### src/rtl/audio_pwm_dac_if.sv
// Sample streaming handshake between an audio source and the PWM/sigma-delta DAC.
// The source drives sample_in/sample_valid; the DAC returns sample_ready.
interface audio_pwm_dac_if #(
  parameter int unsigned WIDTH = 8
);
  logic [WIDTH-1:0] sample_in;
  logic             sample_valid;
  logic             sample_ready;

  modport master (
    output sample_in,
    output sample_valid,
    input  sample_ready
  );

  modport slave (
    input  sample_in,
    input  sample_valid,
    output sample_ready
  );
endinterface

### src/rtl/audio_pwm_dac.sv
// Audio DAC: one-entry sample buffer feeding a PWM or first-order sigma-delta modulator,
// paced by a programmable prescaler. Duty and mode change only on period boundaries.
module audio_pwm_dac #(
  parameter int unsigned WIDTH = 8,
  parameter int unsigned DIV_W = 4
) (
  input  logic               clk,
  input  logic               RST,
  input  logic               enable,
  input  logic               mode,
  input  logic [1:0]         gain,
  input  logic [DIV_W-1:0]   div,
  audio_pwm_dac_if.slave     smp,
  input  logic               underrun_clr,
  output logic               underrun,
  output logic               period_strobe,
  output logic               PWM_OUT
);

  logic [DIV_W-1:0] presc_q;
  logic [WIDTH-1:0] cnt_q;
  logic [WIDTH-1:0] acc_q;
  logic [WIDTH-1:0] duty_q;
  logic [WIDTH-1:0] buf_q;
  logic             buf_full_q;
  logic             mode_q;
  logic             underrun_q;
  logic             pwm_q;

  logic             tick;
  logic             boundary;
  logic             transfer;
  logic [WIDTH+2:0] shifted;
  logic [WIDTH-1:0] sat_val;
  logic [WIDTH:0]   sd_sum;

  always_comb begin
    // >= rather than == so a div lowered mid-count cannot run the prescaler through its wrap
    tick     = enable && (presc_q >= div);
    boundary = tick && (cnt_q == {WIDTH{1'b1}});
    transfer = smp.sample_valid && !buf_full_q;
    shifted  = {3'b000, smp.sample_in} << gain;
    sat_val  = (shifted[WIDTH+2:WIDTH] != 3'b000) ? {WIDTH{1'b1}} : shifted[WIDTH-1:0];
    sd_sum   = {1'b0, acc_q} + {1'b0, duty_q};
  end

  always_ff @(posedge clk) begin
    if (RST) begin
      presc_q    <= '0;
      cnt_q      <= '0;
      acc_q      <= '0;
      duty_q     <= '0;
      buf_q      <= '0;
      buf_full_q <= 1'b0;
      mode_q     <= 1'b0;
      underrun_q <= 1'b0;
      pwm_q      <= 1'b0;
    end else begin
      if (!enable) begin
        presc_q <= '0;
        cnt_q   <= '0;
        acc_q   <= '0;
        pwm_q   <= 1'b0;
      end else begin
        presc_q <= tick ? '0 : presc_q + DIV_W'(1);
        if (tick) begin
          cnt_q <= cnt_q + WIDTH'(1);
          if (mode_q) begin
            pwm_q <= sd_sum[WIDTH];
            acc_q <= sd_sum[WIDTH-1:0];
          end else begin
            pwm_q <= (cnt_q < duty_q);
          end
        end
      end

      if (boundary) begin
        mode_q <= mode;
      end

      // A sample arriving on the boundary clock lands in the buffer; the boundary saw it empty.
      if (boundary && buf_full_q) begin
        duty_q     <= buf_q;
        buf_full_q <= 1'b0;
      end else if (transfer) begin
        buf_q      <= sat_val;
        buf_full_q <= 1'b1;
      end

      if (boundary && !buf_full_q) begin
        underrun_q <= 1'b1;
      end else if (underrun_clr) begin
        underrun_q <= 1'b0;
      end
    end
  end

  assign smp.sample_ready = ~buf_full_q;
  assign underrun         = underrun_q;
  assign period_strobe    = boundary;
  assign PWM_OUT          = pwm_q;

endmodule

### src/flat_wrapper.sv
// flat-port wrapper written by rule: the top's interface ports become plain ports
module audio_pwm_dac_flat 
#(
  parameter int unsigned WIDTH = 8,
  parameter int unsigned DIV_W = 4
)
  (clk, RST, enable, mode, gain, div, underrun_clr, underrun, period_strobe, PWM_OUT, smp_sample_in, smp_sample_valid, smp_sample_ready);
  audio_pwm_dac_if #(.WIDTH(WIDTH)) smp_i ();
  input  logic clk;
  input  logic RST;
  input  logic enable;
  input  logic mode;
  input  logic [1:0] gain;
  input  logic [DIV_W-1:0] div;
  input  logic underrun_clr;
  output logic underrun;
  output logic period_strobe;
  output logic PWM_OUT;
  input wire logic [$bits(smp_i.sample_in)-1:0] smp_sample_in;
  input wire logic [$bits(smp_i.sample_valid)-1:0] smp_sample_valid;
  output wire logic [$bits(smp_i.sample_ready)-1:0] smp_sample_ready;
  assign smp_i.sample_in = smp_sample_in;
  assign smp_i.sample_valid = smp_sample_valid;
  assign smp_sample_ready = smp_i.sample_ready;
  audio_pwm_dac #(.WIDTH(WIDTH), .DIV_W(DIV_W)) u_core (.clk(clk), .RST(RST), .enable(enable), .mode(mode), .gain(gain), .div(div), .smp(smp_i), .underrun_clr(underrun_clr), .underrun(underrun), .period_strobe(period_strobe), .PWM_OUT(PWM_OUT));
endmodule
### config.mk
export PLATFORM = asap7
export DESIGN_NAME = audio_pwm_dac_flat
export DESIGN_NICKNAME = d
export VERILOG_FILES = /design/src/rtl/audio_pwm_dac_if.sv /design/src/rtl/audio_pwm_dac.sv /design/src/flat_wrapper.sv
export SDC_FILE = /design/constraint.sdc
export NUM_CORES = 1
export LEC_CHECK = 0
export BUFFER_PORTS_ARGS = -buffer_cell BUFx2_ASAP7_75t_R
export CORE_UTILIZATION = 51
export CORNER = BC
export DETAILED_ROUTE_END_ITERATION = 16
export PLACE_DENSITY_LB_ADDON = 0.15
export SYNTH_ARGS = -nofsm -noshare
export SYNTH_HDL_FRONTEND = slang
export SYNTH_SLANG_ARGS = --single-unit
### constraint.sdc
# times in ps, capacitances in fF
create_clock -name clk -period 320 [get_ports clk]
set_input_delay 16 -clock clk [delete_from_list [all_inputs] [get_ports clk]]
set_output_delay 16 -clock clk [all_outputs]
set_load 3 [all_outputs]
# Word level (Yosys, flattened, before mapping)

Index checks and enable logic that the tools add are counted.

Bits in latches: 0
Logic and storage cells: 36
Bits of input ports: 20
Memories kept: 0
RAM bits: 0
Register bits after elaboration: 40
Memory bits (read-only): 0

Multipliers: 0
Eq/ne operators: 1
Reductions and logical operators: 13
$add $sub $neg: 3
Shift-type cells: 1
Divide/modulo/power cells: 0
Bitwise gates (word level): 3
Magnitude comparators: 2
Mux-type cells: 4

Operators with widths:

| kind                | number |
|---|---|
| $shl 8x2->11        | 1 |
| $add 8x8->9         | 1 |
| $add 8x1->8 const B | 1 |
| $eq 8x8->1 const B  | 1 |
| $lt 8x8->1          | 1 |
| $mux 8              | 1 |
| $logic_and 1x1->1   | 5 |
| $add 4x1->4 const B | 1 |
| $ge 4x4->1          | 1 |
| $reduce_and 2->1    | 2 |
| $reduce_or 2->1     | 2 |
| $mux 1              | 3 |
| $not 1->1           | 3 |
| $reduce_bool 3->1   | 1 |
| $reduce_or 3->1     | 1 |
| $reduce_bool 2->1   | 1 |
| $logic_not 1->1     | 1 |

# Logic depth before layout (Yosys ltp)

Gate-level depths: netlist of run 1.

Depth in word-level cells: 6
Depth in mapped cells: 8
Mapped depth without buffers: 8

# Least setup slack after synthesis of run 1

OpenSTA, ideal clock, no wires.

Kind: reg2reg
Start point: register u_core.presc_q[1]
End point: register u_core.duty_q[5]
Clock period less this slack: 216.6 ps
Stages on the path, launching flop included: 8
Path slack: 103.4 ps
Library setup time: 15.2 ps
Data arrival time: 201.3 ps
Path buffers: 1
Path through: DFFHQNx1 -> AOI22x1 -> OA222x2 -> OAI21x1 -> NOR3x2 -> BUFx6f -> NAND2x1 -> OA211x2

Longest elaborated chain between the ends: 4

Ends and longest elaborated chain:

| element                  | RTL line            | source |
|---|---|---|
| start: declaration       | audio_pwm_dac.sv:20 | `logic [DIV_W-1:0] presc_q;` |
| start signal: assignment | audio_pwm_dac.sv:65 | `presc_q <= tick ? '0 : presc_q + DIV_W'(1);` |
| $ge 4x4->1               | audio_pwm_dac.sv:39 | `tick = enable && (presc_q >= div);` |
| $logic_and 1x1->1        | audio_pwm_dac.sv:39 |  |
| $logic_and 1x1->1        | audio_pwm_dac.sv:40 | `boundary = tick && (cnt_q == {WIDTH{1'b1}});` |
| $logic_and 1x1->1        | audio_pwm_dac.sv:82 | `if (boundary && buf_full_q) begin` |
| end signal: assignment   | audio_pwm_dac.sv:83 | `duty_q <= buf_q;` |
| end: declaration         | audio_pwm_dac.sv:23 | `logic [WIDTH-1:0] duty_q;` |

No other way between the ends.
A chain may end at the register's enable or synchronous reset.

# Worst setup path after layout of run 1

Start point: register u_core.cnt_q[0]
End point: output port period_strobe

Longest elaborated chain between the ends: 2

Ends and longest elaborated chain:

| element                  | RTL line            | source |
|---|---|---|
| start: declaration       | audio_pwm_dac.sv:21 | `logic [WIDTH-1:0] cnt_q;` |
| start signal: assignment | audio_pwm_dac.sv:67 | `cnt_q <= cnt_q + WIDTH'(1);` |
| $eq 8x8->1               | audio_pwm_dac.sv:40 |  |
| $logic_and 1x1->1        | audio_pwm_dac.sv:40 |  |
| end: declaration         | flat_wrapper.sv:17  | `output logic period_strobe;` |

No other way between the ends.

==> flow_metrics.tcl, run 1 <==
set metrics [dict create \
    status "completed" \
    clkLatencyLatePin_ps 39 \
    period_needed_ps 252 \
    ys_seq_area_share_pct 33.1 \
    post_drt_wl_per_cell_um 1.51 \
    clk_pin_slew_ps 25 \
    syn_avg_cell_area_um2 0.130 \
    core-area_um2 66.9 \
    utilization_pct 58.1 \
    die_w_um 10.3 \
    drt_iter0_drc 24 \
    fin_setup_tns_ps 0 \
    start_util_pct 52.6 \
    synth_cells 270 \
    path_class "reg2out" \
    cp_common_cell "OR3x2" \
    synthesis.area_um2 35.2 \
    ant_nets 0 \
    arrival_ps 236 \
    cp_slowest_stage_delay_ps 49 \
    cts_buffers 5 \
    fmax_ghz 3.98 \
    io_buffers 23 \
    use_m3_pct 12.4 \
    hp-class "in2reg" \
    firstDrtPassIters 3 \
    globalRouteTotalUtil_pct 6.49 \
    viasPerCell 6.42 \
    first_global_vias 2201 \
    wl_m4_um 37 \
    die_h_um 10.3 \
    num_vias 2280 \
    rsz0062_at_grt "false" \
    antenna_cells 0 \
    setup-violations-final 0 \
    syn_to_final_growth_pct 10.4 \
    finalHoldViolations 0 \
    cp-end-kind "primary output" \
    grt_pass1_wl_um 925 \
    cts_tree "done" \
    max_slew.worst_pin.slew_ps 67.8 \
    crit_required_ps 304 \
    place_inst 344 \
    timing.final.crit_share_pct 78.6 \
    dr_wl_m3_um 256 \
    overflow 0 \
    cts.sinks 40 \
    synthArstFlopShare_pct 0 \
    final_cell_mix "40 x DFFHQNx1, 38 x INVx1, 33 x BUFx2" \
    synth_nets 291 \
    cts-htree-levels 2 \
    drc 0 \
    ys_warn_count 1 \
    drt-m2-wl_um 226 \
    die-area_um2 106 \
    synth_flop_cell "DFFHQNx1" \
    fin_cells 355 \
    clock_skew_ps 3.66 \
    root_buffer "BUFx2" \
    maxCapViolCount 0 \
    grt_most_used_layer "M2" \
    ios 24 \
    critPathSlowestCell "DFFHQNx1" \
    ys_seq_elements 40 \
    placed_area_um2 37.9 \
    p_leak_uw 0.0248 \
    hpwlAfterDp_um 425 \
    vdd_drop_max_v 0.00201 \
    mostFrequentLayoutCell "DFFHQNx1" \
    drv_slew 0 \
    layout.nets 316 \
    grtUsagem2_pct 14.6 \
    layout-drive-gt1-share_pct 40.3 \
    cts_resized 0 \
    std_cell_rows 30 \
    grt_util_m4_pct 2.36 \
    startpoint_type "register" \
    yosys.cell_types.count 36 \
    routed_wl_um 537 \
    grt_start_max_net_pins 21 \
    pwr_density_cell_nw_per_um2 8630 \
    relSlewSlack_pct 78.8 \
    cp_cell_sequence "OR3x2 > OR4x1 > OR3x2 > OR2x4 > INVx1 > BUFx2" \
    fin_area_um2 38.9 \
    worstPathMaxFanout 5 \
    cts_buffer_depth 2 \
    gp_congestion 0.533 \
]
[power breakdown]
part / switching (uW) / internal (uW) / total, uW
Combinational: 17.5 / 17.3 / 34.8
Sequential: 4.26 / 192 / 196
Clock: 58.3 / 46.2 / 104
[Yosys cell counts, drive strengths merged, types with 4 or more instances]
library cell	n	area (um2)
XNOR2	10	1.60
INV	38	1.66
DFFHQN	40	11.7
OA21	10	1.02
NAND2	23	2.01
XOR2	6	0.962
AND2	13	1.14
OR3	12	1.17
AO221	8	1.17
MAJ	6	0.787
AOI21	5	0.583
OA211	23	2.68
AND3	13	1.14
AO22	4	0.525
AO21	11	0.962
OAI21	6	0.700
OR2	4	0.408
BUF	9	0.729
NOR2	7	0.612
[critical path: cells and delay by family, from the launching register on]
kind | cells | cell delay [ps]
DFF | 1 | 49
buffers and inverters | 2 | 24
and+or+nand+nor | 4 | 123
[logic make-up (layout without fill, tap and decap cells)]
group	count (synthesis)	after routing	synth area share [%]
flip-flops	40	40	33.1
XOR/XNOR	16	16	7.28
AND/OR/NAND/NOR	79	79	21.4
adder cells (fa/ha/maj)	7	7	2.81
AO/OA/AOI/OAI	81	81	28.6
buffers and inverters	47	72	6.79
[path summary, 6_finish.rpt]
check                         start                to  slack [ps]  cells after the start
setup / recovery    u_core.cnt_q[0]     period_strobe          68                      6
setup reg to reg  u_core.presc_q[1]  u_core.duty_q[4]          99                      6
hold reg to reg     u_core.buf_q[2]   u_core.buf_q[2]          43                      1
hold / removal                  RST   u_core.buf_q[1]           2                      3
[layer usage]
layer | vias to the layer above | share of wire, %
M5 | 0 | 3.0
M6 | 0 | 0
M1 | 994 | -
M7 | - | 0
M4 | 15 | 6.9
M2 | 1211 | 42
M3 | 60 | 48
[what timing repair did]
action,in CTS,in global routing
setup buffers,0,0
hold buffers,4,0
hold endpoints to repair,5,0
[sequential cells by signal (all words and copies together), names as in the netlist]
signal             flops
u_core.mode_q          1
u_core.cnt_q           8
u_core.duty_q          8
u_core.buf_full_q      1
u_core.buf_q           8
u_core.underrun        1
u_core.acc_q           8
u_core.PWM_OUT         1
u_core.presc_q         4
[area by class of cell]
| type | count | area (um2) |
|---|---|---|
| Timing Repair Buffer | 27 | 1.97 |
| Tap cell | 60 | 1.75 |
| Sequential cell | 40 | 11.7 |
| Multi-Input combinational cell | 183 | 21.2 |
| Clock buffer | 7 | 0.671 |
| Inverter | 38 | 1.66 |
| Fill cell | 367 | 28.0 |
[stage by stage]
step,hold slack [ps],worst slack [ps],total power (uW)
2_1_floorplan,22.5,103,229
3_3_place_gp,33.3,101,238
3_5_place_dp,33.8,98.1,238
4_1_cts,1.01,67.4,338
5_1_grt,0.396,58.8,345
6_report,1.95,68.5,335
Note: power is estimated with default switching activity, not from simulation.
==> run 2: changes to the inputs <==
--- a/config.mk
+++ b/config.mk
@@ -5,6 +5,7 @@
 export SDC_FILE = /design/constraint.sdc
 export NUM_CORES = 1
 export LEC_CHECK = 0
+export ABC_AREA = 1
 export BUFFER_PORTS_ARGS = -buffer_cell BUFx2_ASAP7_75t_R
 export CORE_UTILIZATION = 51
 export CORNER = BC
==> constraint.sdc (replaced) <==
# times in ps, capacitances in fF
create_clock -name clk -period 260 [get_ports clk]
set_input_delay 13 -clock clk [delete_from_list [all_inputs] [get_ports clk]]
set_output_delay 13 -clock clk [all_outputs]
set_load 3 [all_outputs]
==> run 2 against run 1 <==
Net effect: clock power increased by 76%; sequential power grew 23%; register-to-register slack worse by 44 ps; combinational power grew 77%; global-route usage grew 0.069 points; sequential cell count stayed put; sequential share of layout area decreased by 4.0 points; synthesized cell count up 27%; critical path depth unchanged; first-iteration DRC count fell by 50%.
==> flow_metrics.tcl, run 2 <==
set metrics [dict create \
    status "completed" \
    synthArstFlopShare_pct 0 \
    globalRouteTotalUtil_pct 6.56 \
    reg2reg_setup_slack_ps 55 \
    grt_pass1_wl_mm 1.04 \
    hp-start "smp_sample_in[1]" \
    pwr_density_cell_nw_per_um2 10800 \
    ys_seq_elements 40 \
    layout.nets 395 \
    overflow 0 \
    io_buffers 23 \
    start_util_pct 52.7 \
    finalHoldViolations 0 \
    cts_buffer_depth 2 \
    synthesis.area_um2 40.3 \
    die_w_um 10.9 \
    die_h_um 10.9 \
    rsz0062_at_grt "false" \
    synth_top_area_share_pct 28.9 \
    syn_to_final_growth_pct 11.3 \
    gp_congestion 0.549 \
    hold_depth 4 \
    mostFrequentLayoutCell "INVx1" \
    synth_cells 344 \
    clkLatencyLatePin_ps 40 \
    synth.area.top_cells "DFFHQNx1 29%, NAND2x1 9.8%, NOR2x1 9.3%, AOI21x1 8.7%, XOR2x2 6.8%" \
    firstDrtPassIters 2 \
    synth_flop_cell "DFFHQNx1" \
    drt_iter0_drc 12 \
    routed_wl_um 589 \
    clk_pin_slew_ps 28 \
    fin_setup_tns_ps 0 \
    drv_slew 0 \
    first_global_vias 2514 \
    antenna_cells 0 \
    r2r_cells 9 \
    num_vias 2533 \
    r2r-start "u_core.presc_q[2]" \
    viasPerCell 5.78 \
    path_class "reg2out" \
    maxCapViolCount 0 \
    setup-violations-final 0 \
    period_needed_ps 208 \
    relSlewSlack_pct 80.0 \
    ys_warn_count 1 \
    placed_area_um2 43.3 \
    die-area_um2 119 \
    synth_most_common_cell "INVx1" \
    cp-end-kind "primary output" \
    fillerInstances 449 \
    synth_top_cell_by_area "DFFHQNx1" \
    cts-htree-levels 2 \
    cts_resized 0 \
    cts_tree "done" \
    arrival_ps 195 \
    timing.final.crit_share_pct 80.2 \
    drc 0 \
    core-area_um2 76.5 \
    post_drt_wl_per_cell_um 1.34 \
    crit_required_ps 247 \
    fmax_ghz 4.80 \
    yosys-top-cells-count "46 x INVx1, 45 x NAND2x1, 43 x NOR2x1" \
    cts.sinks 40 \
    root_buffer "BUFx2" \
    std_cell_rows 32 \
    ys_seq_area_share_pct 28.9 \
    vdd_drop_max_v 0.00422 \
    grt_start_max_net_pins 18 \
    startpoint_type "register" \
    whs_endpoint "u_core.buf_q[1]" \
    worstPathMaxFanout 3 \
    r2r-end "u_core.mode_q" \
    cts_buffers 5 \
    layout-drive-gt1-share_pct 28.1 \
    ios 24 \
    yosys.cell_types.count 26 \
    fin_area_um2 44.9 \
    ant_nets 0 \
    final_cell_mix "46 x INVx1, 45 x NAND2x1, 43 x NOR2x1" \
    synth_nets 365 \
    p_leak_uw 0.0279 \
    hpwlAfterDp_um 476 \
    syn_avg_cell_area_um2 0.117 \
    max_slew.worst_pin.slew_ps 64.0 \
    clock_skew_ps 4.42 \
    hp-class "in2reg" \
]
-- run 2: changes by cell type in the layout (fill, tap and decap cells not counted), sizes merged, moves of 10 or more --
cell,delta
NAND2,+23
OR3,-12
XOR2,+11
AO21,+16
AND2,+11
NOR2,+45
OA211,-23
AOI21,+25
OAI21,+14
INV,+10
-- run 2: cell type report --
cell class	instances	area (um2)	share of cell area (%)
multi-input combinational	244	25.6	57.0
clock buffer	7	1.04	2.31
timing repair buffer	35	2.61	5.81
sequential	40	11.7	26.0
inverter	48	2.13	4.74
tap	64	1.87	4.16
-- run 2: layer usage --
layer / share of wire [%] / vias to the layer above / GRT usage (%) / wire, um
M3: 50 / 62 / 13.6 / 293
M7: 0 / - / 0 / 0
M5: 3.1 / 0 / 2.08 / 18
M2: 42 / 1321 / 13.9 / 245
M6: 0 / 0 / 0 / 0
M1: - / 1134 / - / -
M4: 5.4 / 16 / 2.17 / 32
-- run 2: worst max path at each step --
| stage | startpoint | end | cells past startpoint |
|---|---|---|---|
| final | u_core.presc_q[3] | period_strobe | 6 |
| after global routing | u_core.presc_q[3] | period_strobe | 6 |
| after CTS | u_core.presc_q[3] | period_strobe | 6 |
| after detailed placement | u_core.presc_q[3] | u_core.buf_full_q | 7 |
| after global placement | u_core.presc_q[3] | u_core.buf_full_q | 7 |
| after floorplan | u_core.presc_q[3] | u_core.buf_full_q | 8 |
-- run 2: metrics by stage --
step	total power, uW	cells	utilization, %	hold slack, ps	worst slack [ps]
after global routing	498	438	58.7	0.825	42.8
after global placement	310	423	56.6	30.1	59.8
after CTS	490	438	58.7	0.696	48.4
final	486	438	58.7	0.808	51.5
after detailed placement	310	423	56.6	30.3	55.8
after floorplan	298	344	-	17.4	41.3
-- run 2: kinds of logic after synthesis --
kind of cell | count (synthesis) | synth area share [%]
AND/OR/NAND/NOR | 140 | 32.8
flip-flops | 40 | 28.9
buffers and inverters | 60 | 7.63
AO/OA/AOI/OAI | 81 | 21.6
adder cells (fa/ha/maj) | 3 | 1.16
XOR/XNOR | 20 | 7.95
-- run 2: worst max-delay path, stage by stage, from the launching register on --
cell      delay, ps
DFFHQNx1         49
XOR2x2           28
AOI21x1          16
INVx2             7
OAI21x1          19
NOR2x2           15
BUFx2            20
-- run 2: where the power goes --
group          internal, uW  switching [uW]
clock                   103            80.2
combinational          27.2            34.5
sequential              237            4.03
total                   367             119
-- run 2: timing repair --
| item | 4_1_cts | 5_1_grt |
|---|---|---|
| endpoints found under the hold margin | 8 | 0 |
| setup buffers | 0 | 0 |
| hold buffers | 8 | 0 |
==> run 3: changes to the inputs <==
--- a/config.mk
+++ b/config.mk
@@ -5,7 +5,7 @@
 export SDC_FILE = /design/constraint.sdc
 export NUM_CORES = 1
 export LEC_CHECK = 0
-export ABC_AREA = 1
+export ABC_AREA = 0
 export BUFFER_PORTS_ARGS = -buffer_cell BUFx2_ASAP7_75t_R
 export CORE_UTILIZATION = 51
 export CORNER = BC
==> constraint.sdc (replaced) <==
# times in ps, capacitances in fF
create_clock -name clk -period 200 [get_ports clk]
set_input_delay 10 -clock clk [delete_from_list [all_inputs] [get_ports clk]]
set_output_delay 10 -clock clk [all_outputs]
set_load 3 [all_outputs]
==> run 3 against run 2 <==
Net effect: the flow now finishes with violations (setup timing); sequential share of layout area grew 0.81 points; clock-buffer cell count shrank 1; critical path depth is the same; via count rose by 0.67%; sequential power grew 30%; combinational power increased by 7.0%; power is 11% higher; wire length increased by 4.4%; clock skew decreased by 0.24 ps; final cell count is 8.0% lower; sequential cell count unchanged; setup slack lost 62 ps; critical path type unchanged.
==> flow_metrics.tcl, run 3 (same netlist as run 1, synthesis figures left out) <==
set metrics [dict create \
    relSlewSlack_pct 81.7 \
    cts-htree-levels 2 \
    layout-drive-gt1-share_pct 50.7 \
    wl_m4_um 38 \
    grt_pass1_wl_mm 1.01 \
    post_drt_wl_per_cell_um 1.53 \
    layout.nets 363 \
    timing.final.crit_share_pct 105 \
    fillerInstances 377 \
    rsz0062_at_grt "true" \
    io_buffers 23 \
    start_util_pct 52.6 \
    finalHoldViolations 0 \
    mostFrequentLayoutCell "DFFHQNx1" \
    std_cell_rows 30 \
    drv_slew 0 \
    final_cell_mix "38 x DFFHQNx1, 37 x BUFx2, 36 x BUFx3" \
    cts_buffer_depth 2 \
    dp_slack_ps -4.81 \
    grt_start_max_net_pins 21 \
    p_leak_uw 0.0314 \
    worstPathMaxFanout 2 \
    drt_iter0_drc 59 \
    cts_buffers 5 \
    ios 24 \
    root_buffer "BUFx2" \
    viasPerCell 6.33 \
    setup-violations-final 10 \
    whs_ps 4.82 \
    clk_pin_slew_ps 29 \
    die_h_um 10.3 \
    setup_ws_ps -10.3 \
    startpoint_type "register" \
    crit_required_ps 190 \
    syn_to_final_growth_pct 23.9 \
    dr_wl_m3_um 313 \
    drc 0 \
    clock_skew_ps 4.18 \
    fmax_ghz 4.76 \
    placed_area_um2 40.5 \
    die_w_um 10.3 \
    num_vias 2550 \
    arrival_ps 200 \
    gp_congestion 0.535 \
    hp-class "in2reg" \
    core-area_um2 66.9 \
    globalRouteTotalUtil_pct 7.06 \
    max_slew.worst_pin.slew_ps 58.6 \
    die-area_um2 106 \
    routed_wl_um 615 \
    drt-m2-wl_um 251 \
    maxCapViolCount 0 \
    status "finished, violations left" \
    cts_tree "done" \
    vdd_drop_max_v 0.00403 \
    pwr_density_cell_nw_per_um2 12400 \
    overflow 0 \
    cts.sinks 40 \
    cp-end-kind "primary output" \
    ant_nets 0 \
    firstDrtPassIters 4 \
    first_global_vias 2356 \
    violations "setup timing" \
    path_class "reg2out" \
    p_total_uw 540 \
    fin_area_um2 43.6 \
    clkLatencyLatePin_ps 40 \
    period_needed_ps 210 \
    hpwlAfterDp_um 458 \
    antenna_cells 0 \
]
[run 3: changes by cell type in the layout (fill, tap and decap cells not counted), sizes merged, moves of 12 or more]
cell	change
AO21	-16
AOI21	-25
BUF	+37
NAND2	-23
NOR2	-45
OA211	+23
OAI21	-14
OR3	+12
[run 3: power by group]
group	internal, uW	switching (uW)
Sequential	308	5.48
Combinational	33.4	32.6
Clock	53.4	108
[run 3: layer usage]
metal	GRT usage [%]	part of all wire, %	up-vias
M1	-	-	1091
M2	15.0	41	1365
M3	14.8	51	82
M4	2.40	6.2	12
M5	1.91	2.0	0
M6	0	0	0
M7	0	0	-
[run 3: final cells by class]
class / count / area [um2] / area share (%)
clock inverters: 2 / 0.175 / 0.401
repair buffers: 73 / 6.18 / 14.2
flip-flops and latches: 40 / 11.7 / 26.8
well taps: 60 / 1.75 / 4.01
inverters: 38 / 1.72 / 3.94
multi-input cells: 184 / 21.6 / 49.6
clock buffers: 6 / 0.481 / 1.10
[run 3: path summary, 6_finish.rpt]
path                                          end  slack, ps            start  cells after the start
worst min-delay path              u_core.buf_q[3]          5              RST                      4
worst max register to register  u_core.buf_full_q        -10  u_core.cnt_q[1]                      7
worst max-delay path                period_strobe        -10  u_core.cnt_q[1]                      6
worst min register to register    u_core.buf_q[1]         43  u_core.buf_q[1]                      1
[run 3: metrics by stage]
stage | instances | TNS, ps | util, %
after floorplan | 270 | -85.7 | -
after global placement | 373 | -30.4 | 60.6
after detailed placement | 373 | -39.5 | 60.6
after CTS | 398 | -13.2 | 64.2
after global routing | 403 | -122 | 65.2
final | 403 | -50.8 | 65.2
[run 3: what timing repair did]
action,CTS,global route
setup buffers,7,4
endpoints found under the setup margin,13,18
cloned,1,1
gates resized for setup,8,6
hold endpoints to repair,12,0
pin swaps,8,12
hold buffers,9,0
[run 3: critical path, stage by stage (launching register included)]
cell and delay (ps):
DFFHQNx1 42, OR3x2 27, OR4x1 26, OR3x2 27
OR2x6 21, INVx3 5, BUFx6f 11
